`config.mk`:
```
export PLATFORM = asap7
export DESIGN_NAME = bgr_startup_ctrl
export DESIGN_NICKNAME = d
export VERILOG_FILES = /design/src/rtl/bgr_startup_pkg.sv /design/src/rtl/bgr_sync2.sv /design/src/rtl/bgr_startup_ctrl.sv
export SDC_FILE = /design/constraint.sdc
export NUM_CORES = 1
export LEC_CHECK = 0
export BUFFER_PORTS_ARGS = -buffer_cell BUFx2_ASAP7_75t_R
export CORE_MARGIN = 3
export CORE_UTILIZATION = 55
export CORNER = BC
export DETAILED_ROUTE_END_ITERATION = 8
export PLACE_DENSITY = 0.86
export SLEW_MARGIN = 20
export SYNTH_ARGS = -nofsm -noshare
export SYNTH_HDL_FRONTEND = slang
export SYNTH_HIERARCHICAL = 1
export SYNTH_MINIMUM_KEEP_SIZE = 0
export SYNTH_SLANG_ARGS = --single-unit
```
`constraint.sdc`:
```
# times in ps, capacitances in fF
create_clock -name clk -period 450 [get_ports clk]
set_input_delay 45 -clock clk [delete_from_list [all_inputs] [get_ports clk]]
set_output_delay 45 -clock clk [all_outputs]
set_load 5 [all_outputs]
```
`src/rtl/bgr_startup_pkg.sv`:
```
// ============================================================================
// Module      : bgr_startup_pkg
// Description : Shared types and helpers for the bandgap start-up sequencer.
//               Holds the FSM state encoding (fixed, visible on state_dbg)
//               and the counter-width helper used to size internal timers.
// Revision    : 1.0 - initial release
// ============================================================================
`default_nettype none

package bgr_startup_pkg;

    // Width of the state register and of the state_dbg port.
    localparam int STATE_W = 3;

    // Encodings are fixed because downstream debug tooling decodes state_dbg.
    // Codes 6 and 7 are unused and recover to IDLE.
    typedef enum logic [STATE_W-1:0] {
        ST_IDLE   = 3'd0,
        ST_KICK   = 3'd1,
        ST_SETTLE = 3'd2,
        ST_QUAL   = 3'd3,
        ST_READY  = 3'd4,
        ST_FAULT  = 3'd5
    } state_t;

    // Width of a counter that runs from 0 up to limit-1. Never returns 0 so a
    // limit of 1 still produces a legal one-bit vector.
    function automatic int cnt_w(input int limit);
        return (limit > 1) ? $clog2(limit) : 1;
    endfunction

endpackage : bgr_startup_pkg

`default_nettype wire

```
`src/rtl/bgr_sync2.sv`:
```
// ============================================================================
// Module      : bgr_sync2
// Description : Two-flop synchroniser for a single asynchronous level.
//               Asynchronous active-low reset clears both stages to 0, so the
//               synchronised level reads "not ok" until two edges after
//               reset release.
// Revision    : 1.0 - initial release
// ============================================================================
`default_nettype none

module bgr_sync2 (
    input  logic clk,
    input  logic rst_n,
    input  logic i_d,
    output logic o_q
);

    logic r_meta;
    logic r_sync;

    // Two back-to-back flops; the first may go metastable, the second settles.
    always_ff @(posedge clk or negedge rst_n) begin
        if (!rst_n) begin
            r_meta <= 1'b0;
            r_sync <= 1'b0;
        end else begin
            r_meta <= i_d;
            r_sync <= r_meta;
        end
    end

    assign o_q = r_sync;

endmodule : bgr_sync2

`default_nettype wire

```
`src/rtl/bgr_startup_ctrl.sv`:
```
// ============================================================================
// Module      : bgr_startup_ctrl
// Description : Start-up sequencer for the bandgap reference. Pulses porst to
//               kick the core out of its zero-current state, qualifies the
//               synchronised bg_ok comparator flag with a consecutive-sample
//               filter, re-kicks on settle timeout and reports ready/fault.
//               All outputs are registered from the next-state decode so each
//               one changes on the same edge that enters its state.
// Options     : BGR_STARTUP_LOSS_MON_EN - when defined, READY watches ok and
//               re-kicks the core after OK_FILT consecutive not-ok samples.
//               When undefined, READY is terminal until en drops.
// Revision    : 1.0 - initial release
// ============================================================================
`default_nettype none

module bgr_startup_ctrl
    import bgr_startup_pkg::*;
#(
    parameter int PULSE_CYC  = 16,
    parameter int SETTLE_CYC = 1024,
    parameter int OK_FILT    = 8,
    parameter int MAX_RETRY  = 3
) (
    input  logic                           clk,
    input  logic                           rst_n,
    input  logic                           en,
    input  logic                           bg_ok_async,
    output logic                           porst,
    output logic                           ready,
    output logic                           fault,
    output logic [$clog2(MAX_RETRY+1)-1:0] retry_cnt,
    output logic [STATE_W-1:0]             state_dbg
);

    // ------------------------------------------------------------------------
    // Counter widths and terminal values
    // ------------------------------------------------------------------------
    localparam int PW = cnt_w(PULSE_CYC);
    localparam int SW = cnt_w(SETTLE_CYC);
    localparam int FW = cnt_w(OK_FILT);
    localparam int RW = $clog2(MAX_RETRY + 1);

    localparam logic [PW-1:0] c_pulse_last  = PW'(PULSE_CYC - 1);
    localparam logic [SW-1:0] c_settle_last = SW'(SETTLE_CYC - 1);
    localparam logic [FW-1:0] c_filt_last   = FW'(OK_FILT - 1);
    localparam logic [FW-1:0] c_filt_one    = FW'(1);
    localparam logic [RW-1:0] c_retry_max   = RW'(MAX_RETRY);

    // ------------------------------------------------------------------------
    // Declarations
    // ------------------------------------------------------------------------
    logic          w_ok_s;

    state_t        r_state;
    logic          r_porst;
    logic          r_ready;
    logic          r_fault;
    logic [RW-1:0] r_retry;
    logic [PW-1:0] r_pulse;
    logic [SW-1:0] r_settle;
    logic [FW-1:0] r_filt;

    state_t        w_state_nxt;
    logic [RW-1:0] w_retry_nxt;
    logic [PW-1:0] w_pulse_nxt;
    logic [SW-1:0] w_settle_nxt;
    logic [FW-1:0] w_filt_nxt;
    logic          w_retry_req;

`ifdef BGR_STARTUP_LOSS_MON_EN
    logic [FW-1:0] r_loss;
    logic [FW-1:0] w_loss_nxt;
`endif

    // ------------------------------------------------------------------------
    // Comparator flag synchroniser; only the synchronised level is used.
    // ------------------------------------------------------------------------
    bgr_sync2 u_ok_sync (
        .clk   (clk),
        .rst_n (rst_n),
        .i_d   (bg_ok_async),
        .o_q   (w_ok_s)
    );

    // ------------------------------------------------------------------------
    // Next-state and counter decode. The retry decision is resolved in the
    // same cycle as the timeout so no extra state is spent on it.
    // ------------------------------------------------------------------------
    always_comb begin
        w_state_nxt  = r_state;
        w_retry_nxt  = r_retry;
        w_pulse_nxt  = r_pulse;
        w_settle_nxt = r_settle;
        w_filt_nxt   = r_filt;
        w_retry_req  = 1'b0;
`ifdef BGR_STARTUP_LOSS_MON_EN
        // Loss count is only meaningful while in READY; cleared everywhere else.
        w_loss_nxt   = '0;
`endif

        case (r_state)
            ST_IDLE: begin
                w_pulse_nxt  = '0;
                w_settle_nxt = '0;
                w_filt_nxt   = '0;
                if (en) begin
                    w_state_nxt = ST_KICK;
                    w_retry_nxt = '0;
                end
            end

            ST_KICK: begin
                if (r_pulse == c_pulse_last) begin
                    w_state_nxt  = ST_SETTLE;
                    w_settle_nxt = '0;
                    w_filt_nxt   = '0;
                end else begin
                    w_pulse_nxt = r_pulse + 1'b1;
                end
            end

            ST_SETTLE: begin
                if (r_settle != c_settle_last) begin
                    w_settle_nxt = r_settle + 1'b1;
                end
                if (r_settle == c_settle_last) begin
                    w_retry_req = 1'b1;
                end else if (w_ok_s) begin
                    w_state_nxt = ST_QUAL;
                    w_filt_nxt  = c_filt_one;
                end
            end

            ST_QUAL: begin
                // The settle window keeps running across SETTLE/QUAL bounces.
                if (r_settle != c_settle_last) begin
                    w_settle_nxt = r_settle + 1'b1;
                end
                // Completion has priority over a coincident timeout.
                if (w_ok_s && (r_filt == c_filt_last)) begin
                    w_state_nxt = ST_READY;
                end else if (r_settle == c_settle_last) begin
                    w_retry_req = 1'b1;
                end else if (!w_ok_s) begin
                    w_state_nxt = ST_SETTLE;
                    w_filt_nxt  = '0;
                end else begin
                    w_filt_nxt = r_filt + 1'b1;
                end
            end

            ST_READY: begin
`ifdef BGR_STARTUP_LOSS_MON_EN
                // Consecutive not-ok samples; a single ok sample restarts it.
                if (!w_ok_s) begin
                    if (r_loss == c_filt_last) begin
                        w_state_nxt = ST_KICK;
                        w_retry_nxt = '0;
                        w_pulse_nxt = '0;
                    end else begin
                        w_loss_nxt = r_loss + 1'b1;
                    end
                end
`endif
            end

            ST_FAULT: begin
                w_state_nxt = ST_FAULT;
            end

            default: begin
                w_state_nxt = ST_IDLE;
            end
        endcase

        // Timeout: re-kick while retries remain, otherwise give up.
        if (w_retry_req) begin
            if (r_retry < c_retry_max) begin
                w_state_nxt = ST_KICK;
                w_retry_nxt = r_retry + 1'b1;
                w_pulse_nxt = '0;
            end else begin
                w_state_nxt = ST_FAULT;
            end
        end

        // Dropping en aborts everything, truncating an in-flight kick.
        if (!en) begin
            w_state_nxt  = ST_IDLE;
            w_pulse_nxt  = '0;
            w_settle_nxt = '0;
            w_filt_nxt   = '0;
`ifdef BGR_STARTUP_LOSS_MON_EN
            w_loss_nxt   = '0;
`endif
        end
    end

    // ------------------------------------------------------------------------
    // State, counter and output registers; outputs decode the next state.
    // ------------------------------------------------------------------------
    always_ff @(posedge clk or negedge rst_n) begin
        if (!rst_n) begin
            r_state  <= ST_IDLE;
            r_porst  <= 1'b0;
            r_ready  <= 1'b0;
            r_fault  <= 1'b0;
            r_retry  <= '0;
            r_pulse  <= '0;
            r_settle <= '0;
            r_filt   <= '0;
        end else begin
            r_state  <= w_state_nxt;
            r_porst  <= (w_state_nxt == ST_KICK);
            r_ready  <= (w_state_nxt == ST_READY);
            r_fault  <= (w_state_nxt == ST_FAULT);
            r_retry  <= w_retry_nxt;
            r_pulse  <= w_pulse_nxt;
            r_settle <= w_settle_nxt;
            r_filt   <= w_filt_nxt;
        end
    end

`ifdef BGR_STARTUP_LOSS_MON_EN
    // Loss counter register, present only with the loss monitor built in.
    always_ff @(posedge clk or negedge rst_n) begin
        if (!rst_n) begin
            r_loss <= '0;
        end else begin
            r_loss <= w_loss_nxt;
        end
    end
`endif

    assign porst     = r_porst;
    assign ready     = r_ready;
    assign fault     = r_fault;
    assign retry_cnt = r_retry;
    assign state_dbg = r_state;

endmodule : bgr_startup_ctrl

`default_nettype wire

```
==> results by group <==
GRT
  • Number of global-route vias before repair: 1551
  • First-pass GRT wire length: between 700 and 800 um
  • Total gr overflow: 0
  • Gr busiest metal: M2
  • Largest net degree at the start of global routing: 28
  • Grt M2 use: roughly 7.6%
  • M4 GRT Util: less than 1%
  • Total track usage: 3.23%
  • M3 GRT Util: ~6.5%

Drt
  • Vias: 1736
  • Final ANT Viol Nets: 0
  • TritonRoute pass-1 iters: 2
  • DR DRC count: 0
  • Final WL: 429 um
  • Via density: 6.75
  • Drt wl/cell: 1.67 um
  • DR iter-0 viols: 39

Critical path
  • FF-to-FF Start: r_settle[0]$_DFFE_PN0P_
  • Setup CP Type: reg -> reg
  • Critical-path maximum fanout: 7
  • Crit path arrival time: 265 ps
  • Worst reg2reg path depth: 5
  • Critical Path Most Common Cell: OA211x2
  • CP startpoint kind: flip-flop
  • Worst EP required: 486 ps
  • Delay of the slowest critical-path stage: 59 ps
  • CP max-delay cell: DFFASRHQNx1
  • CP Capture Type: flip-flop
  • Cell count along the critical path: 5
  • Critical Path, Cell by Cell: OR4x2, OR3x2, OR4x1, OA211x2, OA211x2
  • Delay-heaviest family, CP: simple AND/OR/NAND/NOR gates
  • CP bufs+invs: 0
  • Critical Path Source: r_settle[0]$_DFFE_PN0P_

Run status
  • Status: completed

Synthesis
  • Synth Register Bits: 27
  • Synth Instances: 177
  • Yosys synthesis warning count: 33
  • Number of distinct library cells after synthesis: 32
  • Register area share after synthesis: a little over two fifths
  • Synthesized area per cell: 0.135 sq um
  • Post-Synthesis Cell Area: 23.8 sq um

Power
  • Net Sw Frac: 35.0%
  • Clock network power share: 35.6%
  • Static leakage: 12.8 nW
  • PD cells: 4010 nW/um^2
  • Worst IR Drop VDD: between 1500 and 2000 uV
  • Total internal power: around 0.000070 W
  • Sequential group share of total power: between 50 and 60%
  • Switching power: 0.0000376 W
  • Logic pwr share: 13.5%

Floorplan
  • Core Area: a little over 40 sq um
  • Full die area: 158 sq um
  • Chip Height: between 10 and 15 um
  • Row Count: 23
  • Initial Util: 58.7%
  • Die X: ~13 um
  • Boundary Pins: 12

Final layout
  • Nets: 216
  • Syn-to-layout area delta: 12.4%
  • Post-layout util: 66.0%
  • Most frequent cells in the layout: DFFASRHQNx1 (27), TIEHIx1 (27), INVx1 (25)
  • Antenna cells: 0
  • Layout cell share with drive strength beyond 1: 25.1%

Min path
  • Hold wc startpoint: bg_ok_async
  • HP Class: in -> reg
  • Hold path cells: 2

Clocking
  • CTS buffer count: 3
  • Sink Count: 27
  • Clock buffer depth: 2
  • Clock transition at path regs: 33 ps
  • H-tree depth: 1
  • Root buf cell: BUFx2
  • Cts repair resizes: 0
  • CTS tree: done
  • Clock latency at the later pin of the worst-skew pair: 38 ps

Flow run
  • Max Cap Viol: 0

Placed design
  • Placer Congestion: 0.519
  • Detailed-placement wirelength estimate: ~330 um
  • Port Buf Inserts: 11

Timing
  • Final Cycle Share: 50.9%
  • Fmax: 4360 MHz
  • Max_slew headroom: 72.4%
  • Tightest Pin Transition: between 80 and 90 ps
  • Hold Vio Cnt, Final: 0
  • Crit path time final: 229 ps
  • Slew Viols, Final: 0
  • Setup TNS: 0 ps
  • RSZ-0062 raised after global routing: no
  • Final Skew: 4.26 ps
  • Final setup fails: 0
-- cell families (layout without fill, tap and decap cells) --
group,count (synthesis),in the layout,share of synthesized area [%]
AND/OR/NAND/NOR,62,62,24.9
AO/OA/AOI/OAI,51,51,23.6
buffers and inverters,35,44,8.20
flip-flops,27,27,42.9
other,2,27,0.367
-- cell usage after synthesis --
cell | number | area, sq um
DFFASRHQNx1 | 27 | 10.2
INVx1 | 25 | 1.09
AO21x1 | 18 | 1.57
AND2x2 | 11 | 0.962
OA21x2 | 9 | 0.919
AND3x1 | 8 | 0.700
NAND2x1 | 8 | 0.700
AND4x1 | 6 | 0.612
NOR2x1 | 6 | 0.525
AO22x1 | 5 | 0.656
BUFx2 | 5 | 0.365
OA211x2 | 5 | 0.583
OR4x1 | 5 | 0.510
AO32x1 | 4 | 0.467
OR3x1 | 4 | 0.350
OR3x2 | 4 | 0.408
AOI21x1 | 3 | 0.350
OAI21x1 | 3 | 0.350
AND5x1 | 2 | 0.233
AOI221x1 | 2 | 0.408
BUFx6f | 2 | 0.292
INVx3 | 2 | 0.146
OR2x2 | 2 | 0.175
OR5x1 | 2 | 0.233
TIEHIx1 | 2 | 0.0875
AO221x1 | 1 | 0.146
AOI211x1 | 1 | 0.175
INVx2 | 1 | 0.0583
NOR3x1 | 1 | 0.160
OR2x4 | 1 | 0.117
OR3x4 | 1 | 0.131
OR4x2 | 1 | 0.117
-- power groups by stage --
stage	Sequential (W)	Clock [W]	Combinational [W]
after floorplan	0.0000557	0	0.0000116
after global placement	0.0000564	0	0.0000141
after detailed placement	0.0000564	0	0.0000142
after CTS	0.0000546	0.0000387	0.0000143
after global routing	0.0000547	0.0000415	0.0000154
final	0.0000546	0.0000382	0.0000145
-- flip-flops by register name (all words and copies together) (netlist names) --
register          cells
u_ok_sync/r_meta      1
retry_cnt             2
ready                 1
fault                 1
r_settle             10
r_filt                3
state_dbg             3
r_pulse               4
porst                 1
u_ok_sync/o_q         1
-- layer usage --
layer	wire length, um	share of wire (%)
M7	0	0
M6	0	0
M5	8	1.9
M4	49	11
M3	214	50
M2	157	37
-- final cells by class --
class                           instances  area [sq um]
Multi-Input combinational cell        113          11.6
Inverter                               28          1.30
Tie cell                               27          1.18
Fill cell                             217          13.8
Tap cell                               46          1.34
Sequential cell                        27          10.2
Clock buffer                            4         0.292
Timing Repair Buffer                   12         0.875
-- what timing repair did --
item,in CTS,in global routing
setup buffers,0,0
hold endpoints to repair,0,1
hold buffers,0,1
-- metrics by stage --
stage	instance area, sq um	total power, W	hold slack, ps	setup WS, ps	instances
after global placement	26.4	0.0000705	34.3	229	252
after detailed placement	26.4	0.0000706	34.7	225	252
after global routing	26.8	0.000112	11.4	215	257
final	26.8	0.000107	13.9	221	257
after floorplan	24.9	0.0000673	28.1	225	202
after CTS	26.7	0.000108	2.63	221	256
-- final timing paths --
kind                                                   end  slack (ps)
min in group asynchronous           retry_cnt[1]$_DFF_PN0_          14
worst min register to register     u_ok_sync/o_q$_DFF_PN0_          35
worst max register to register             fault$_DFF_PN0_         221
max in group asynchronous          r_settle[3]$_DFFE_PN0P_         412
worst min-delay path            u_ok_sync/r_meta$_DFF_PN0_          14
worst max-delay path                       fault$_DFF_PN0_         221
(Power assumes the default switching activity.)
